This run uses the ASAP7 PDK with modified .lib files. The gates' delay, capacitance and power values were changed, so the results differ from those of the original ASAP7. The other PDK files (.lef, .gds, wire RC) are unchanged.

## config.mk

```make
export PLATFORM = asap7
export DESIGN_NAME = otter_fetch_unit
export DESIGN_NICKNAME = d
export VERILOG_FILES = /design/src/rtl/otter_fetch_pkg.sv /design/src/rtl/otter_fetch_unit_fetch_buffer.sv /design/src/rtl/otter_fetch_unit.sv
export SDC_FILE = /design/constraint.sdc
export NUM_CORES = 1
export LEC_CHECK = 0
export ABC_AREA = 1
export BUFFER_PORTS_ARGS = -buffer_cell BUFx2_ASAP7_75t_R
export CORE_ASPECT_RATIO = 1.5
export CORE_MARGIN = 2.5
export CORE_UTILIZATION = 53
export CORNER = WC
export DETAILED_ROUTE_END_ITERATION = 8
export HOLD_SLACK_MARGIN = 8.0
export PLACE_DENSITY = 0.79
export SLEW_MARGIN = 30
export SYNTH_ARGS = -nofsm -noshare
export SYNTH_HDL_FRONTEND = slang
export SYNTH_SLANG_ARGS = --single-unit
export WC_NLDM_LIB_FILES = /design/modified/asap7sc7p5t_AO_RVT_SS_nldm_211120.lib /design/modified/asap7sc7p5t_INVBUF_RVT_SS_nldm_220122.lib /design/modified/asap7sc7p5t_OA_RVT_SS_nldm_211120.lib /design/modified/asap7sc7p5t_SIMPLE_RVT_SS_nldm_211120.lib /design/modified/asap7sc7p5t_SEQ_RVT_SS_nldm_220123.lib
```

## constraint.sdc

```tcl
# times in ps, capacitances in fF
create_clock -name CLK -period 161 [get_ports CLK]
set_input_delay 32.2 -clock CLK [delete_from_list [all_inputs] [get_ports CLK]]
set_output_delay 32.2 -clock CLK [all_outputs]
set_load 1 [all_outputs]
```

## src/rtl/otter_fetch_pkg.sv

```systemverilog
// Shared types and constants for the OTTER instruction-fetch stage.
// Optional build macro used by the fetch unit: FETCH_MISALIGN_TRAP_EN.
package otter_fetch_pkg;

   // Canonical RISC-V NOP (addi x0, x0, 0), also used as the filler word
   localparam logic [31:0] NOP_INSTR         = 32'h0000_0013;
   localparam logic [31:0] DEFAULT_RESET_VEC = 32'h0000_0000;

   // One buffered fetch result: the PC it was fetched from, the word, and
   // whether it is a misaligned-fetch marker rather than a real instruction
   typedef struct packed {
      logic [31:0] pc;
      logic [31:0] instr;
      logic        misalign;
   } fetch_entry_t;

   // Clear the byte offset so the address names a whole instruction word
   function automatic logic [31:0] align_word(input logic [31:0] addr);
      return {addr[31:2], 2'b00};
   endfunction

endpackage

```

## src/rtl/otter_fetch_unit_fetch_buffer.sv

```systemverilog
// Small synchronous FIFO holding fetched instructions for decode.
// Clear has priority over push/pop; a push in the clear cycle lands in an
// otherwise empty buffer so a marker can be installed during a flush.
module fetch_buffer
   import otter_fetch_pkg::*;
#(
   parameter int          DEPTH    = 2,
   parameter logic [31:0] RESET_PC = DEFAULT_RESET_VEC,
   localparam int         CW       = $clog2(DEPTH + 1),
   localparam int         PW       = $clog2(DEPTH)
) (
   input  logic          clk,
   input  logic          rst,
   input  logic          push,
   input  fetch_entry_t  push_entry,
   input  logic          pop,
   input  logic          clear,
   output logic [CW-1:0] count,
   output fetch_entry_t  head
);

   fetch_entry_t  mem_q [DEPTH];
   fetch_entry_t  mem_d [DEPTH];
   logic [PW-1:0] rd_ptr_q, rd_ptr_d;
   logic [PW-1:0] wr_ptr_q, wr_ptr_d;
   logic [CW-1:0] count_q, count_d;
   logic          do_pop;

   // Next-state pointers, occupancy and storage for push/pop/clear
   always_comb begin
      mem_d    = mem_q;
      rd_ptr_d = rd_ptr_q;
      wr_ptr_d = wr_ptr_q;
      count_d  = count_q;
      do_pop   = pop && (count_q != '0);
      if (clear) begin
         rd_ptr_d = '0;
         wr_ptr_d = '0;
         count_d  = '0;
         if (push) begin
            mem_d[0] = push_entry;
            wr_ptr_d = PW'(1);
            count_d  = CW'(1);
         end
      end else begin
         if (push) begin
            mem_d[wr_ptr_q] = push_entry;
            wr_ptr_d        = wr_ptr_q + 1'b1;
         end
         if (do_pop) begin
            rd_ptr_d = rd_ptr_q + 1'b1;
         end
         count_d = count_q + CW'(push) - CW'(do_pop);
      end
   end

   // Register the FIFO state; entries reset to a NOP at the reset PC so the
   // head outputs are well defined straight out of reset
   always_ff @(posedge clk) begin
      if (rst) begin
         rd_ptr_q <= '0;
         wr_ptr_q <= '0;
         count_q  <= '0;
         for (int i = 0; i < DEPTH; i++) begin
            mem_q[i].pc       <= RESET_PC;
            mem_q[i].instr    <= NOP_INSTR;
            mem_q[i].misalign <= 1'b0;
         end
      end else begin
         rd_ptr_q <= rd_ptr_d;
         wr_ptr_q <= wr_ptr_d;
         count_q  <= count_d;
         mem_q    <= mem_d;
      end
   end

   assign count = count_q;
   assign head  = mem_q[rd_ptr_q];

endmodule

```

## src/rtl/otter_fetch_unit.sv

```systemverilog
// OTTER instruction-fetch stage: owns the fetch PC, issues in-order word
// requests to instruction memory under a credit limit, buffers responses
// with their PCs and discards responses that were in flight at a redirect.
// Optional build macro: FETCH_MISALIGN_TRAP_EN turns a misaligned redirect
// into a sticky marker entry instead of silently aligning the target.
module otter_fetch_unit
   import otter_fetch_pkg::*;
#(
   parameter logic [31:0] RESET_VEC       = DEFAULT_RESET_VEC,
   parameter int          BUF_DEPTH       = 2,
   parameter int          MAX_OUTSTANDING = 2
) (
   input  logic        CLK,
   input  logic        RST,
   input  logic        REDIRECT_VALID,
   input  logic [31:0] REDIRECT_PC,
   output logic        IMEM_REQ_VALID,
   input  logic        IMEM_REQ_READY,
   output logic [31:0] IMEM_ADDR,
   input  logic        IMEM_RSP_VALID,
   input  logic [31:0] IMEM_RSP_DATA,
   output logic        IF_VALID,
   input  logic        IF_READY,
   output logic [31:0] IF_PC,
   output logic [31:0] IF_INSTR,
   output logic        IF_MISALIGN
);

   localparam int IW = $clog2(MAX_OUTSTANDING + 1);
   localparam int CW = $clog2(BUF_DEPTH + 1);

   logic [31:0]  fetch_pc_q, fetch_pc_d;
   logic [31:0]  rsp_pc_q, rsp_pc_d;
   logic [IW-1:0] inflight_q, inflight_d;
   logic [IW-1:0] discard_q, discard_d;
   logic         halt_q, halt_d;

   logic         redirect_misaligned;
   logic         req_valid;
   logic         req_fire;
   logic         buf_push;
   logic         buf_pop;
   logic         buf_clear;
   fetch_entry_t push_entry;
   fetch_entry_t head;
   logic [CW-1:0] buf_count;

`ifdef FETCH_MISALIGN_TRAP_EN
   assign redirect_misaligned = REDIRECT_VALID && (REDIRECT_PC[1:0] != 2'b00);
`else
   assign redirect_misaligned = 1'b0;
`endif

   // Issue only when both the memory credit and the buffer space reserved
   // for every outstanding response allow it, so responses never back up
   always_comb begin
      req_valid = !RST && !REDIRECT_VALID && !halt_q
                  && (int'(inflight_q) < MAX_OUTSTANDING)
                  && ((int'(inflight_q) + int'(buf_count)) < BUF_DEPTH);
      req_fire  = req_valid && IMEM_REQ_READY;
   end

   assign IMEM_REQ_VALID = req_valid;
   assign IMEM_ADDR      = fetch_pc_q;

   // PC, credit and discard bookkeeping; a redirect overrides everything and
   // turns every still-outstanding response into one to be dropped
   always_comb begin
      fetch_pc_d          = fetch_pc_q;
      rsp_pc_d            = rsp_pc_q;
      discard_d           = discard_q;
      halt_d              = halt_q;
      buf_push            = 1'b0;
      buf_clear           = 1'b0;
      push_entry.pc       = rsp_pc_q;
      push_entry.instr    = IMEM_RSP_DATA;
      push_entry.misalign = 1'b0;
      inflight_d          = inflight_q + IW'(req_fire) - IW'(IMEM_RSP_VALID);
      if (REDIRECT_VALID) begin
         fetch_pc_d = align_word(REDIRECT_PC);
         rsp_pc_d   = align_word(REDIRECT_PC);
         buf_clear  = 1'b1;
         discard_d  = inflight_q - IW'(IMEM_RSP_VALID);
         halt_d     = redirect_misaligned;
         if (redirect_misaligned) begin
            buf_push            = 1'b1;
            push_entry.pc       = REDIRECT_PC;
            push_entry.instr    = NOP_INSTR;
            push_entry.misalign = 1'b1;
         end
      end else begin
         if (req_fire) begin
            fetch_pc_d = fetch_pc_q + 32'd4;
         end
         if (IMEM_RSP_VALID) begin
            if (discard_q != '0) begin
               discard_d = discard_q - 1'b1;
            end else begin
               buf_push = 1'b1;
               rsp_pc_d = rsp_pc_q + 32'd4;
            end
         end
      end
   end

   // Fetch-control state registers
   always_ff @(posedge CLK) begin
      if (RST) begin
         fetch_pc_q <= RESET_VEC;
         rsp_pc_q   <= RESET_VEC;
         inflight_q <= '0;
         discard_q  <= '0;
         halt_q     <= 1'b0;
      end else begin
         fetch_pc_q <= fetch_pc_d;
         rsp_pc_q   <= rsp_pc_d;
         inflight_q <= inflight_d;
         discard_q  <= discard_d;
         halt_q     <= halt_d;
      end
   end

   // A marker at the head is sticky: decode cannot consume it, only a
   // subsequent redirect removes it
   always_comb begin
      buf_pop = IF_VALID && IF_READY && !head.misalign;
   end

   fetch_buffer #(
      .DEPTH    (BUF_DEPTH),
      .RESET_PC (RESET_VEC)
   ) u_fetch_buffer (
      .clk        (CLK),
      .rst        (RST),
      .push       (buf_push),
      .push_entry (push_entry),
      .pop        (buf_pop),
      .clear      (buf_clear),
      .count      (buf_count),
      .head       (head)
   );

   assign IF_VALID = (buf_count != '0);
   assign IF_PC    = head.pc;
   assign IF_INSTR = head.instr;

`ifdef FETCH_MISALIGN_TRAP_EN
   assign IF_MISALIGN = head.misalign;
`else
   assign IF_MISALIGN = 1'b0;
`endif

   // Flag handshake or credit violations that the issue rule should prevent
   always_ff @(posedge CLK) begin
      if (!RST) begin
         assert (!(IMEM_RSP_VALID && (inflight_q == '0)));
         assert (!(req_fire && !IMEM_RSP_VALID
                   && (int'(inflight_q) == MAX_OUTSTANDING)));
         assert (!(buf_push && !buf_clear && !buf_pop
                   && (int'(buf_count) == BUF_DEPTH)));
      end
   end

endmodule

```

## asap7_excerpts/config.mk

```make
# Excerpt of asap7/config.mk
# A value set with ?= is a default, which the design's own settings replace.
export DONT_USE_CELLS          = *x1p*_ASAP7* *xp*_ASAP7*
export DONT_USE_CELLS          += SDF* ICG*
export IO_PLACER_H             ?= M4
export IO_PLACER_V             ?= M5
export PLACE_DENSITY ?= 0.60
export MIN_ROUTING_LAYER       ?= M2
export MIN_CLK_ROUTING_LAYER   ?= M4
export MAX_ROUTING_LAYER       ?= M7
```

## asap7_excerpts/tech.lef

```lef
# Excerpt of asap7/lef/asap7_tech_1x_201209.lef
LAYER M2
  TYPE ROUTING ;
  DIRECTION HORIZONTAL ;
  WIDTH 0.018 ;
  PITCH 0.045 0.036 ;
END M2
LAYER M3
  TYPE ROUTING ;
  DIRECTION VERTICAL ;
  PITCH 0.036 ;
  WIDTH 0.018 ;
END M3
LAYER M4
  TYPE ROUTING ;
  DIRECTION HORIZONTAL ;
  PITCH 0.048 ;
  WIDTH 0.024 ;
END M4
LAYER M5
  TYPE ROUTING ;
  DIRECTION VERTICAL ;
  PITCH 0.048 ;
  WIDTH 0.024 ;
END M5
LAYER M6
  TYPE ROUTING ;
  DIRECTION HORIZONTAL ;
  PITCH 0.064 ;
  WIDTH 0.032 ;
END M6
LAYER M7
  TYPE ROUTING ;
  DIRECTION VERTICAL ;
  PITCH 0.064 ;
  WIDTH 0.032 ;
  TYPE ROUTING ;
  DIRECTION VERTICAL ;
END M7
# Excerpt of asap7/lef/asap7sc7p5t_28_R_1x_220121a.lef
SITE asap7sc7p5t
  CLASS CORE ;
  SIZE 0.054 BY 0.270 ;
END asap7sc7p5t
```

## asap7_excerpts/setRC.tcl

```tcl
# Excerpt of asap7/setRC.tcl
# Resistance in kohm and capacitance in fF, per um of wire. Final timing uses extracted values instead.
set_layer_rc -layer M2 -resistance 4.62311E-02 -capacitance 1.84542E-01
set_layer_rc -layer M3 -resistance 3.63251E-02 -capacitance 1.53955E-01
set_layer_rc -layer M4 -resistance 2.03083E-02 -capacitance 1.89434E-01
set_layer_rc -layer M5 -resistance 1.93005E-02 -capacitance 1.71593E-01
set_layer_rc -layer M6 -resistance 1.18619E-02 -capacitance 1.76146E-01
set_layer_rc -layer M7 -resistance 1.25311E-02 -capacitance 1.47030E-01
set_wire_rc -signal -resistance 3.23151E-02 -capacitance 1.73323E-01
set_wire_rc -clock -resistance 5.13971E-02 -capacitance 1.44549E-01
```

## asap7_excerpts/modified/cells.lib

```liberty
/* modified .lib (not the original values) */
/* Excerpt of the modified library that the flow read. Cells: for some kinds of gate, the type with
   the most total area after synthesis. Some cells of the worst setup path after synthesis are
   included. Some of that path's arcs have their delay table, with only the index points near the
   path's slews and loads. Of an arc's conditions, only those that set its delay on the path are
   kept. Further tables are examples, with their first few index points only. Units and nominal
   conditions, the same in each file, are given once. Other cells, attributes and tables are
   omitted. */
/* /design/modified/asap7sc7p5t_AO_RVT_SS_nldm_211120.lib (modified) */
library (asap7sc7p5t_AO_RVT_SS_nldm_211120) {
  delay_model : table_lookup;
  capacitive_load_unit (1,ff);
  leakage_power_unit : "1pW";
  time_unit : "1ps";
  voltage_unit : "1V";
  input_threshold_pct_fall : 50;
  input_threshold_pct_rise : 50;
  nom_voltage : 0.63;
  output_threshold_pct_fall : 50;
  output_threshold_pct_rise : 50;
  slew_lower_threshold_pct_fall : 10;
  slew_lower_threshold_pct_rise : 10;
  slew_upper_threshold_pct_fall : 90;
  slew_upper_threshold_pct_rise : 90;
  lu_table_template (delay_template_7x7_x1) {
    variable_1 : input_net_transition;
    variable_2 : total_output_net_capacitance;
  }
  power_lut_template (power_template_7x7_x1) {
    variable_1 : input_transition_time;
    variable_2 : total_output_net_capacitance;
  }
  cell (AOI21x1_ASAP7_75t_R) {
    area : 0.11664;
    leakage_power () {
      value : 2423.75;
    }
    pin (Y) {
      direction : output;
      function : "(!A1 * !B) + (!A2 * !B)";
      max_capacitance : 23.04;
      timing () {
        related_pin : "A2";
        timing_sense : negative_unate;
        timing_type : combinational;
        cell_rise (delay_template_7x7_x1) {
          index_1 ("5, 10");
          index_2 ("0.36, 0.72");
          values ( \
            "6.25545, 7.419", \
            "6.95375, 8.1271" \
          );
        }
      }
      internal_power () {
        related_pin : "B";
        when : "(!A1 * !A2)";
        rise_power (power_template_7x7_x1) {
          index_1 ("5, 10");
          index_2 ("0.36, 0.72");
          values ( \
            "0.186606, 0.188891", \
            "0.18339, 0.184602" \
          );
        }
      }
    }
    pin (A1) {
      direction : input;
      capacitance : 0.998566;
      rise_capacitance : 0.990186;
      fall_capacitance : 0.998566;
    }
    pin (A2) {
      direction : input;
      capacitance : 0.858791;
      rise_capacitance : 0.858791;
      fall_capacitance : 0.85661;
    }
    pin (B) {
      direction : input;
      capacitance : 1.03436;
      rise_capacitance : 1.03436;
      fall_capacitance : 1.03231;
    }
  }
}
/* /design/modified/asap7sc7p5t_INVBUF_RVT_SS_nldm_220122.lib (modified) */
library (asap7sc7p5t_INVBUF_RVT_SS_nldm_211120) {
  lu_table_template (delay_template_7x7_x1) {
    variable_1 : input_net_transition;
    variable_2 : total_output_net_capacitance;
  }
  cell (BUFx2_ASAP7_75t_R) {
    area : 0.0729;
    leakage_power () {
      value : 4695.89;
    }
    pin (Y) {
      direction : output;
      function : "A";
      max_capacitance : 92.16;
      timing () {
        related_pin : "A";
        timing_sense : positive_unate;
        timing_type : combinational;
        cell_rise (delay_template_7x7_x1) {
          index_1 ("5, 10");
          index_2 ("1.44, 2.88, 5.76");
          values ( \
            "12.2035, 14.8524, 19.6827", \
            "13.1521, 15.8128, 20.5934" \
          );
        }
      }
    }
    pin (A) {
      direction : input;
      capacitance : 0.47611;
      rise_capacitance : 0.47611;
      fall_capacitance : 0.475992;
    }
  }
  cell (INVx1_ASAP7_75t_R) {
    area : 0.04374;
    leakage_power () {
      value : 1584.03;
    }
    pin (Y) {
      direction : output;
      function : "!A";
      max_capacitance : 46.08;
      timing () {
        related_pin : "A";
        timing_sense : negative_unate;
        timing_type : combinational;
        cell_fall (delay_template_7x7_x1) {
          index_1 ("10, 20, 40");
          index_2 ("0.72, 1.44");
          values ( \
            "6.42464, 8.624", \
            "8.52563, 11.0484", \
            "11.4963, 15.0614" \
          );
        }
      }
    }
    pin (A) {
      direction : input;
      capacitance : 0.549828;
      rise_capacitance : 0.549828;
      fall_capacitance : 0.549206;
    }
  }
}
/* /design/modified/asap7sc7p5t_OA_RVT_SS_nldm_211120.lib (modified) */
library (asap7sc7p5t_OA_RVT_SS_nldm_211120) {
  lu_table_template (delay_template_7x7_x1) {
    variable_1 : input_net_transition;
    variable_2 : total_output_net_capacitance;
  }
  cell (OA21x2_ASAP7_75t_R) {
    area : 0.10206;
    leakage_power () {
      value : 5465.54;
    }
    pin (Y) {
      direction : output;
      function : "(A1 * B) + (A2 * B)";
      max_capacitance : 92.16;
      timing () {
        related_pin : "A1";
        timing_sense : positive_unate;
        timing_type : combinational;
        cell_rise (delay_template_7x7_x1) {
          index_1 ("5, 10, 20");
          index_2 ("1.44, 2.88, 5.76");
          values ( \
            "22.9499, 27.3596, 35.0562", \
            "24.1136, 28.5293, 36.2284", \
            "26.7373, 31.132, 38.837" \
          );
        }
      }
    }
    pin (A1) {
      direction : input;
      capacitance : 0.507875;
      rise_capacitance : 0.503248;
      fall_capacitance : 0.507875;
    }
    pin (A2) {
      direction : input;
      capacitance : 0.537495;
      rise_capacitance : 0.537495;
      fall_capacitance : 0.536724;
    }
    pin (B) {
      direction : input;
      capacitance : 0.526292;
      rise_capacitance : 0.526292;
      fall_capacitance : 0.520292;
    }
  }
}
/* /design/modified/asap7sc7p5t_SIMPLE_RVT_SS_nldm_211120.lib (modified) */
library (asap7sc7p5t_SIMPLE_RVT_SS_nldm_211120) {
  lu_table_template (delay_template_7x7_x1) {
    variable_1 : input_net_transition;
    variable_2 : total_output_net_capacitance;
  }
  power_lut_template (power_template_7x7_x1) {
    variable_1 : input_transition_time;
    variable_2 : total_output_net_capacitance;
  }
  cell (AND2x2_ASAP7_75t_R) {
    area : 0.08748;
    leakage_power () {
      value : 3026.34;
    }
    pin (Y) {
      direction : output;
      function : "(A * B)";
      max_capacitance : 92.16;
      timing () {
        related_pin : "A";
        timing_sense : positive_unate;
        timing_type : combinational;
        cell_rise (delay_template_7x7_x1) {
          index_1 ("5, 10");
          index_2 ("1.44, 2.88, 5.76");
          values ( \
            "19.5488, 23.4686, 30.3724", \
            "20.5339, 24.4517, 31.3604" \
          );
        }
      }
    }
    pin (A) {
      direction : input;
      capacitance : 0.349047;
      rise_capacitance : 0.349047;
      fall_capacitance : 0.34098;
    }
    pin (B) {
      direction : input;
      capacitance : 0.382503;
      rise_capacitance : 0.382113;
      fall_capacitance : 0.382503;
    }
  }
  cell (NAND2x1_ASAP7_75t_R) {
    area : 0.08748;
    leakage_power () {
      value : 1540.05;
    }
    pin (Y) {
      direction : output;
      function : "(!A) + (!B)";
      max_capacitance : 46.08;
      timing () {
        related_pin : "B";
        timing_sense : negative_unate;
        timing_type : combinational;
        cell_rise (delay_template_7x7_x1) {
          index_1 ("5, 10");
          index_2 ("0.72, 1.44, 2.88");
          values ( \
            "6.1872, 8.63525, 13.3449", \
            "6.98055, 9.45665, 14.1814" \
          );
        }
      }
      internal_power () {
        related_pin : "B";
        rise_power (power_template_7x7_x1) {
          index_1 ("5, 10, 20");
          index_2 ("0.72, 1.44");
          values ( \
            "0.212123, 0.218757", \
            "0.203411, 0.211718", \
            "0.196646, 0.201127" \
          );
        }
      }
    }
    pin (A) {
      direction : input;
      capacitance : 0.804662;
      rise_capacitance : 0.804662;
      fall_capacitance : 0.776405;
    }
    pin (B) {
      direction : input;
      capacitance : 0.804266;
      rise_capacitance : 0.804186;
      fall_capacitance : 0.804266;
    }
  }
  cell (NOR2x1_ASAP7_75t_R) {
    area : 0.08748;
    leakage_power () {
      value : 2488.66;
    }
    pin (Y) {
      direction : output;
      function : "(!A * !B)";
      max_capacitance : 46.08;
    }
    pin (A) {
      direction : input;
      capacitance : 0.864989;
      rise_capacitance : 0.840045;
      fall_capacitance : 0.864989;
    }
    pin (B) {
      direction : input;
      capacitance : 0.879202;
      rise_capacitance : 0.879202;
      fall_capacitance : 0.877617;
    }
  }
  cell (NOR2x2_ASAP7_75t_R) {
    area : 0.1458;
    pin (Y) {
      direction : output;
      function : "(!A * !B)";
      max_capacitance : 92.16;
      timing () {
        related_pin : "A";
        timing_sense : negative_unate;
        timing_type : combinational;
        cell_fall (delay_template_7x7_x1) {
          index_1 ("20, 40");
          index_2 ("1.44, 2.88, 5.76, 11.52");
          values ( \
            "10.0569, 12.1951, 16.3376, 24.5284", \
            "13.6205, 16.3659, 20.802, 28.8759" \
          );
        }
      }
    }
    pin (A) {
      direction : input;
      capacitance : 1.66532;
      rise_capacitance : 1.61786;
      fall_capacitance : 1.66532;
    }
    pin (B) {
      direction : input;
      capacitance : 1.77304;
      rise_capacitance : 1.77304;
      fall_capacitance : 1.77072;
    }
  }
  cell (OR3x1_ASAP7_75t_R) {
    area : 0.08748;
    leakage_power () {
      value : 2054.98;
    }
    pin (Y) {
      direction : output;
      function : "(A) + (B) + (C)";
      max_capacitance : 46.08;
      timing () {
        related_pin : "A";
        timing_sense : positive_unate;
        timing_type : combinational;
        cell_rise (delay_template_7x7_x1) {
          index_1 ("5, 10");
          index_2 ("0.72, 1.44, 2.88");
          values ( \
            "17.3257, 21.7149, 30.1256", \
            "18.8964, 23.3072, 31.7575" \
          );
        }
      }
    }
    pin (A) {
      direction : input;
      capacitance : 0.373442;
      rise_capacitance : 0.373442;
      fall_capacitance : 0.372939;
    }
    pin (B) {
      direction : input;
      capacitance : 0.347414;
      rise_capacitance : 0.34293;
      fall_capacitance : 0.347414;
    }
    pin (C) {
      direction : input;
      capacitance : 0.347768;
      rise_capacitance : 0.341693;
      fall_capacitance : 0.347768;
    }
  }
  cell (TIELOx1_ASAP7_75t_R) {
    area : 0.04374;
    leakage_power () {
      value : 2.55623;
    }
    pin (L) {
      direction : output;
      function : "0";
    }
  }
  cell (XOR2x2_ASAP7_75t_R) {
    area : 0.16038;
    leakage_power () {
      value : 8162.99;
    }
    pin (Y) {
      direction : output;
      function : "(A * !B) + (!A * B)";
      max_capacitance : 92.16;
      timing () {
        related_pin : "A";
        timing_sense : negative_unate;
        timing_type : combinational;
        when : "B";
        cell_rise (delay_template_7x7_x1) {
          index_1 ("20, 40");
          index_2 ("1.44, 2.88");
          values ( \
            "31.5073, 35.1038", \
            "35.1896, 38.7817" \
          );
        }
      }
    }
    pin (A) {
      direction : input;
      capacitance : 0.847255;
      rise_capacitance : 0.783507;
      fall_capacitance : 0.847255;
    }
    pin (B) {
      direction : input;
      capacitance : 0.901156;
      rise_capacitance : 0.901156;
      fall_capacitance : 0.893152;
    }
  }
}
/* /design/modified/asap7sc7p5t_SEQ_RVT_SS_nldm_220123.lib (modified) */
library (asap7sc7p5t_SEQ_RVT_SS_nldm_220123) {
  lu_table_template (delay_template_7x7) {
    variable_1 : input_net_transition;
    variable_2 : total_output_net_capacitance;
  }
  power_lut_template (passive_power_template_7x1) {
    variable_1 : input_transition_time;
  }
  cell (DFFHQNx1_ASAP7_75t_R) {
    area : 0.2916;
    leakage_power () {
      value : 3809.37;
    }
    pin (QN) {
      direction : output;
      function : "IQN";
      max_capacitance : 46.08;
      timing () {
        related_pin : "CLK";
        timing_sense : non_unate;
        timing_type : rising_edge;
        cell_rise (delay_template_7x7) {
          index_1 ("5, 10, 20");
          index_2 ("1.44, 2.88, 5.76");
          values ( \
            "40.5634, 47.1948, 58.3837", \
            "41.5183, 48.1529, 59.3399", \
            "43.4663, 50.0983, 61.2897" \
          );
        }
      }
    }
    pin (CLK) {
      direction : input;
      capacitance : 0.321579;
      rise_capacitance : 0.321528;
      fall_capacitance : 0.321579;
      internal_power () {
        when : "(!D * !QN)";
        fall_power (passive_power_template_7x1) {
          index_1 ("5, 10");
          values ( \
            "0.555101, 0.552515" \
          );
        }
      }
    }
    pin (D) {
      direction : input;
      capacitance : 0.377803;
      rise_capacitance : 0.377803;
      fall_capacitance : 0.373433;
    }
    ff (IQN,IQNN) {
      clocked_on : "CLK";
      next_state : "!D";
    }
  }
}
```

(results with the modified .lib)
After elaboration in Yosys (flattened, before gate mapping)
Index checks and enable logic that the tools add are counted.
{"block": "classes", "div_mod_pow": 0, "n_eq_ne": 1, "shift": 0, "bitwise": 4, "reduce_logical": 23, "multipliers": 0, "muxes": 26, "addsub": 11, "order_cmp": 5}
{"cell": "65-bit 2-to-1 mux", "count": 6}
{"cell": "32-bit 2-to-1 mux", "count": 5}
{"cell": "130-bit bitwise mux", "count": 1}
{"cell": "130-bit 2-to-1 mux", "count": 1}
{"cell": "65-bit demux with 1-bit select", "count": 1}
{"cell": "32-bit by 3-bit adder with 32-bit output, second input constant", "count": 2}
{"cell": "2-bit nonzero test", "count": 6}
{"cell": "1-bit logical AND", "count": 8}
{"cell": "1-bit 2-to-1 mux", "count": 8}
{"cell": "2-bit 2-to-1 mux", "count": 4}
{"cell": "2-bit AND reduction", "count": 4}
{"cell": "2-bit by 1-bit subtractor with 2-bit output", "count": 3}
{"cell": "2-bit by 1-bit adder with 2-bit output", "count": 2}
{"cell": "2-bit >= comparator, second input constant", "count": 2}
{"cell": "1-bit NOT with 2-bit output", "count": 2}
{"cell": "2-bit OR reduction", "count": 2}
{"cell": "2-bit by 2-bit adder with 3-bit output", "count": 1}
{"cell": "1-bit zero test", "count": 3}
{"cell": "3-bit by 2-bit less-than comparator with 1-bit output, second input constant", "count": 1}
{"cell": "1-bit adder, second input constant", "count": 2}
{"cell": "2-bit by 1-bit less-than comparator with 1-bit output, second input constant", "count": 1}
{"cell": "2-bit less-than comparator, second input constant", "count": 1}
{"cell": "2-bit != test, second input constant", "count": 1}
{"cell": "1-bit NOT", "count": 2}
{"cell": "2-bit by 1-bit subtractor with 2-bit output, second input constant", "count": 1}
{"block": "totals", "input_bits": 70, "ramBits": 0, "n_memories": 0, "reg_bits": 202, "mem_bits_ro": 0, "latchBits": 0, "out_inout_bits": 99, "elab_cells": 85}

Logic depth before layout (Yosys ltp)
{"block": "depth", "ltp_word": 9, "depth_mapped": 10, "ltp_nobuf": 9}

Cells and area by module
From an unflattened synthesis, not the netlist that was laid out.
{"block": "hier_totals", "hier_cells": 1460, "hier_area_um2": 181.259}
{"mod": "fetch_buffer", "area_per_inst_um2": 107.528, "n_inst": 1, "seq_area_each_um2": 39.074, "cells_per_inst": 804}
{"mod": "otter_fetch_unit", "area_per_inst_um2": 73.731, "n_inst": 1, "seq_area_each_um2": 18.662, "cells_per_inst": 656}

Worst setup path after synthesis
No wires, ideal clock.
{"block": "synth_timing", "kind": "reg2reg", "startpoint": "reg fetch_pc_q[2] (netlist: IMEM_ADDR[2])", "endpoint": "reg fetch_pc_q[15] (netlist: IMEM_ADDR[15])", "path_stages_with_launch": 9, "period_less_slack_ps": 175.8, "t_required_ps": 146.4, "setup_time_ps": 14.6, "path_slack_ps": -14.8, "n_path_buf": 0, "arrival_time_ps": 161.1, "cell_sequence": "DFFHQNx1 NOR2x2 NAND2x2 INVx1 NAND2x1 NOR2x1 XOR2x2 NAND2x1 AOI21x1"}
{"block": "synth_between", "elab_chain_cells": 3}
{"item": "start, declared", "line_no": "otter_fetch_unit.sv:32", "rtl": "logic [31:0] fetch_pc_q, fetch_pc_d;"}
{"item": "start signal, assigned", "line_no": "otter_fetch_unit.sv:115", "rtl": "fetch_pc_q <= fetch_pc_d;"}
{"item": "32-bit by 3-bit adder with 32-bit output", "line_no": "otter_fetch_unit.sv:93", "rtl": "fetch_pc_d = fetch_pc_q + 32'd4;"}
{"item": "32-bit 2-to-1 mux", "line_no": "otter_fetch_unit.sv:92", "rtl": "if (req_fire) begin"}
{"item": "32-bit 2-to-1 mux", "line_no": "otter_fetch_unit.sv:79", "rtl": "if (REDIRECT_VALID) begin"}
Every way passes these cells. The select of a mux whose other input is x is not followed.
A chain may end at the register's enable or synchronous reset.

Final worst setup path
{"block": "layout_timing", "startpoint": "reg u_fetch_buffer.rd_ptr_q", "endpoint": "out IF_INSTR[11]"}
{"block": "layout_between", "elab_chain_cells": 4}
{"item": "start, declared", "line_no": "otter_fetch_unit_fetch_buffer.sv:24", "rtl": "logic [PW-1:0] rd_ptr_q, rd_ptr_d;"}
{"item": "start signal, assigned", "line_no": "otter_fetch_unit_fetch_buffer.sv:70", "rtl": "rd_ptr_q <= rd_ptr_d;"}
{"item": "1-bit NOT with 2-bit output (implied by the code)", "line_no": "otter_fetch_unit_fetch_buffer.sv:78", "rtl": "assign head = mem_q[rd_ptr_q];"}
{"item": "65-bit 2-to-1 mux (implied by the code) (3 in series)", "line_no": "otter_fetch_unit_fetch_buffer.sv:78"}
{"item": "end, declared", "line_no": "otter_fetch_unit.sv:25", "rtl": "output logic [31:0] IF_INSTR,"}
Every way passes these cells. The select of a mux whose other input is x is not followed.

Cells and area after synthesis, for the excerpt's cell types
{"cell_type": "DFFHQNx1", "count": 192, "total_area_um2": 55.987}
{"cell_type": "AOI21x1", "count": 286, "total_area_um2": 33.359}
{"cell_type": "NAND2x1", "count": 159, "total_area_um2": 13.909}
{"cell_type": "OA21x2", "count": 105, "total_area_um2": 10.716}
{"cell_type": "NOR2x1", "count": 100, "total_area_um2": 8.748}
{"cell_type": "BUFx2", "count": 86, "total_area_um2": 6.269}
{"cell_type": "AND2x2", "count": 65, "total_area_um2": 5.686}
{"cell_type": "INVx1", "count": 117, "total_area_um2": 5.118}
{"cell_type": "XOR2x2", "count": 14, "total_area_um2": 2.245}
{"cell_type": "NOR2x2", "count": 5, "total_area_um2": 0.729}
{"cell_type": "OR3x1", "count": 3, "total_area_um2": 0.262}
{"cell_type": "TIELOx1", "count": 1, "total_area_um2": 0.044}
{"cell_type": "types not in the excerpt (17)", "count": 181, "total_area_um2": 19.829}
{"cell_type": "all cells", "count": 1314, "total_area_um2": 162.902}

Worst setup path after synthesis, arc by arc
No wires, ideal clock.
{"block": "synth_launch", "kind": "reg2reg", "launch_clock_arrival_ps": 0.0}
{"cell_type": "DFFHQNx1", "pins": "CLK to QN", "edge_in_out": "rise to rise", "in_slew_ps": 0.0, "output_load_fF": 3.95, "cell_delay_ps": 50.4, "out_arrival_ps": 50.4}
{"cell_type": "NOR2x2", "pins": "A to Y", "edge_in_out": "rise to fall", "in_slew_ps": 38.7, "output_load_fF": 3.16, "cell_delay_ps": 16.5, "out_arrival_ps": 66.9}
{"cell_type": "NAND2x2", "pins": "A to Y", "edge_in_out": "fall to rise", "in_slew_ps": 16.7, "output_load_fF": 5.85, "cell_delay_ps": 16.7, "out_arrival_ps": 83.7}
{"cell_type": "INVx1", "pins": "A to Y", "edge_in_out": "rise to fall", "in_slew_ps": 26.1, "output_load_fF": 0.80, "cell_delay_ps": 9.8, "out_arrival_ps": 93.4}
{"cell_type": "NAND2x1", "pins": "B to Y", "edge_in_out": "fall to rise", "in_slew_ps": 9.7, "output_load_fF": 0.84, "cell_delay_ps": 7.3, "out_arrival_ps": 100.8}
{"cell_type": "NOR2x1", "pins": "A to Y", "edge_in_out": "rise to fall", "in_slew_ps": 11.2, "output_load_fF": 3.78, "cell_delay_ps": 17.0, "out_arrival_ps": 117.8}
{"cell_type": "XOR2x2", "pins": "A to Y", "edge_in_out": "fall to rise", "in_slew_ps": 26.2, "output_load_fF": 0.80, "cell_delay_ps": 31.1, "out_arrival_ps": 148.9}
{"cell_type": "NAND2x1", "pins": "B to Y", "edge_in_out": "rise to fall", "in_slew_ps": 9.5, "output_load_fF": 0.86, "cell_delay_ps": 5.6, "out_arrival_ps": 154.4}
{"cell_type": "AOI21x1", "pins": "A2 to Y", "edge_in_out": "fall to rise", "in_slew_ps": 7.9, "output_load_fF": 0.38, "cell_delay_ps": 6.7, "out_arrival_ps": 161.1}
{"block": "synth_capture", "arrival_time_ps": 161.1, "t_required_ps": 146.4, "path_slack_ps": -14.8}

(results with the modified .lib)
==> out/metrics.yaml <==
critical_path:
  crit_type: "reg -> out"
  r2r_start: "discard_q[0]$_SDFFE_PP0P_"
  critPathLaunchType: "register"
  cp.required_ps: 129
  critPathMaxStageDelay_ps: 47
  worst-path-buf-inv: 4
  crit_arrival_ps: 188
  ff2ff_path_depth: 8
  cp_max_fo: 10
  r2r_slack_ps: -19
  r2r_end: "u_fetch_buffer.mem_q[20]$_SDFFE_PP0P_"
  critical-path-top-delay-family: "buffers and inverters"
  critPathCaptureType: "output port"
  cp_cell_sequence: "BUFx6f > INVx6 > BUFx12f > AND2x2 > AOI21x1 > BUFx2"
  crit_path_top_delay_cell: "DFFHQNx2"
power_and_ir_drop:
  p_total_mw: 3.074
  powerDensity_nw_per_um2: 13390
  vdd_drop_max_uv: 5836
  power.leakage_nw: 7045
sta:
  whs_ps: 12.95
  fin_skew_ps: 4.340
  period_needed_ps: 220.2
  finalWorstSetupSlack_ps: -59.19
  maxSlewViolCount: 0
  slew_headroom_pct: 67.77
  hold_viol_final: 0
  clock.fmax_ghz: 4.541
  setup_violations: 273
  tightest_slew_ps: 103.1
  rsz0062_at_grt: "true"
  finalCritPeriodShare_pct: 136.8
synthesis:
  ys_types: 29
  avgSynthCellArea_um2: 0.1240
  syn-cell-area_um2: 162.9
  synth_top_area_cell: "DFFHQNx1"
  yosysSeqAreaShare_pct: 34.37
  synth_top_area_share_pct: 34.37
  syn_inst: 1314
  ys.warnings.count: 1
  ys_top_cells_by_area: "DFFHQNx1 34%, AOI21x1 20%, NAND2x1 8.5%"
  ys_seq_elements: 192
cts:
  cts.sinks: 192
  htree_levels: 4
  cts_root_buf: "BUFx4"
  cts_buffers: 17
  clkTransAtPathRegs_ps: 12
  cts.path.max_buffers: 2
  insertion_delay_ps: 58
  cts_tree: "done"
floorplan:
  core_um2: 300.2
  die_y_um: 26.47
  placementRows: 78
  die-area_um2: 511.3
  die_width_um: 19.31
  start_util_pct: 54.26
  ios: 169
cells_and_area:
  n_fill_cell: 1255
  nNetsFinal: 1880
  final_cell_mix: "286 x AOI21x1, 265 x BUFx3, 192 x BUFx2"
  drive_gt1_share_pct: 49.31
  stdcell_count: 1979
  area.growth.synth_to_final_pct: 40.93
  antennaDiodeCount: 0
  final_common_cell: "AOI21x1"
global_route:
  grt_pass1_wl_mm: 6.589
  grt_pass1_vias: 12740
  grtUsageTotal_pct: 10.07
  grt.overflow.total: 0
  grt_start_max_net_pins: 35
outcome:
  status: "complete, but fails checks"
  failed_checks: "negative setup slack"
detailed_routing:
  route.m3.wl_mm: 2.568
  drt-initial-drc-count: 216
  post_drt_wl_per_cell_um: 2.395
  final_antenna_net_count: 0
  via_count: 13600
  wl_m4_um: 530
  dr.pass1.iters: 4
  wl_mm: 4.740
  m2_length_mm: 1.479
  drc: 0
  drt-vias-per-instance: 6.874
worst_hold_path:
  hp-class: "in -> reg"
  min-delay-start: "REDIRECT_PC[31]"
  hold_depth: 6
  worstHoldEndpoint: "IMEM_ADDR[31]$_SDFFE_PP0P_"
placed_design:
  dp_hpwl_mm: 2.958
  dp_cells: 1710
  port_buffers: 161
  gp_congestion: 0.6091
flow_run:
  drv_cap: 0
==> state kept, by name, indices dropped and copies added, names as in the netlist <==
| register | count |
|---|---|
| rsp_pc_q | 30 |
| IMEM_ADDR | 30 |
| u_fetch_buffer.count | 2 |
| u_fetch_buffer.mem_q | 124 |
| inflight_q | 2 |
| discard_q | 2 |
| u_fetch_buffer.wr_ptr_q | 1 |
| u_fetch_buffer.rd_ptr_q | 1 |
==> worst min-delay path: stages <==
cell and delay (ps):
BUFx2 11, BUFx2 12, NAND2x1 5, INVx1 8
AOI21x1 7, AOI21x1 5
==> worst max path at each step <==
stage,startpoint,end,cells past startpoint
floorplan,IMEM_ADDR[2]$_SDFFE_PP0P_,IMEM_ADDR[15]$_SDFFE_PP0P_,8
global placement,discard_q[1]$_SDFFE_PP0P_,rsp_pc_q[8]$_SDFFE_PP0P_,9
detailed placement,discard_q[1]$_SDFFE_PP0P_,rsp_pc_q[8]$_SDFFE_PP0P_,9
CTS,u_fetch_buffer.rd_ptr_q$_SDFFE_PP0P_,IF_PC[9],6
global route,u_fetch_buffer.rd_ptr_q$_SDFFE_PP0P_,IF_INSTR[11],6
finish,u_fetch_buffer.rd_ptr_q$_SDFFE_PP0P_,IF_INSTR[11],6
==> area by class of cell <==
class	count	area (um^2)	share of cell area, %
Multi-Input combinational cell	885	97.12	42.30
Timing Repair Buffer	577	59.76	26.03
Sequential cell	192	56.00	24.39
Inverter	131	6.561	2.858
Clock buffer	26	4.782	2.083
Tap cell	156	4.549	1.981
Clock inverter	6	0.4666	0.2032
Tie cell	5	0.2187	0.09526
Timing Repair inverter	1	0.1166	0.05081
==> logic make-up after synthesis <==
logic type	count (synthesis)	share of synthesized area, %
buffers and inverters	236	8.655
flip-flops	192	34.37
XOR/XNOR	14	1.378
other	1	0.02685
AO/OA/AOI/OAI	490	33.08
AND/OR/NAND/NOR	381	22.49
==> power breakdown <==
group,internal (mW),total [mW],switching (mW)
registers,1.50,1.54,0.0487
logic,0.381,0.689,0.302
clock network,0.487,0.840,0.353
==> through the flow <==
| stage | area [um^2] | TNS, ps | util (%) | setup slack [ps] |
|---|---|---|---|---|
| after floorplan | 164.3 | -117.6 | - | -8.042 |
| after global placement | 189.9 | -833.2 | 63.24 | -13.09 |
| after detailed placement | 189.9 | -1225 | 63.24 | -16.10 |
| after CTS | 221.7 | -4329 | 73.84 | -59.26 |
| after global routing | 229.6 | -7815 | 76.47 | -68.74 |
| final | 229.6 | -6058 | 76.47 | -59.19 |
==> timing repair <==
action | CTS | global route
setup endpoints to repair | 262 | 280
hold buffers | 70 | 0
gates resized for setup | 236 | 82
pin swaps | 80 | 78
gates cloned | 24 | 9
hold endpoints to repair | 123 | 0
setup buffers | 104 | 42
==> cells in the mapped netlist <==
master and number:
XOR2x2 14, INVx2 14, NOR3x1 5, OA21x2 105, BUFx6f 3, NAND2x1 159
NOR2x1 100, AND2x2 65, AND4x1 1, NAND3x1 31, OR3x1 3, AOI22x1 8
BUFx2 86, AO21x1 75, NAND2x2 3, BUFx3 14, OR2x2 1, TIELOx1 1
INVx1 117, NOR2x2 5, AOI211x1 2, BUFx4f 2, NOR3x2 1, OAI21x1 12
AND3x1 7, AOI21x1 286, DFFHQNx1 192, AOI221x1 1, AO22x1 1
==> metal layers <==
metal | vias up | global-route usage [%] | share of wire (%)
M1 | 5245 | - | -
M2 | 7383 | 19.48 | 31
M3 | 844 | 22.39 | 54
M4 | 129 | 4.111 | 11
M5 | 2 | 2.528 | 3.4
M6 | 0 | 0 | 0
M7 | - | 0 | 0
(Power assumes the default switching activity.)
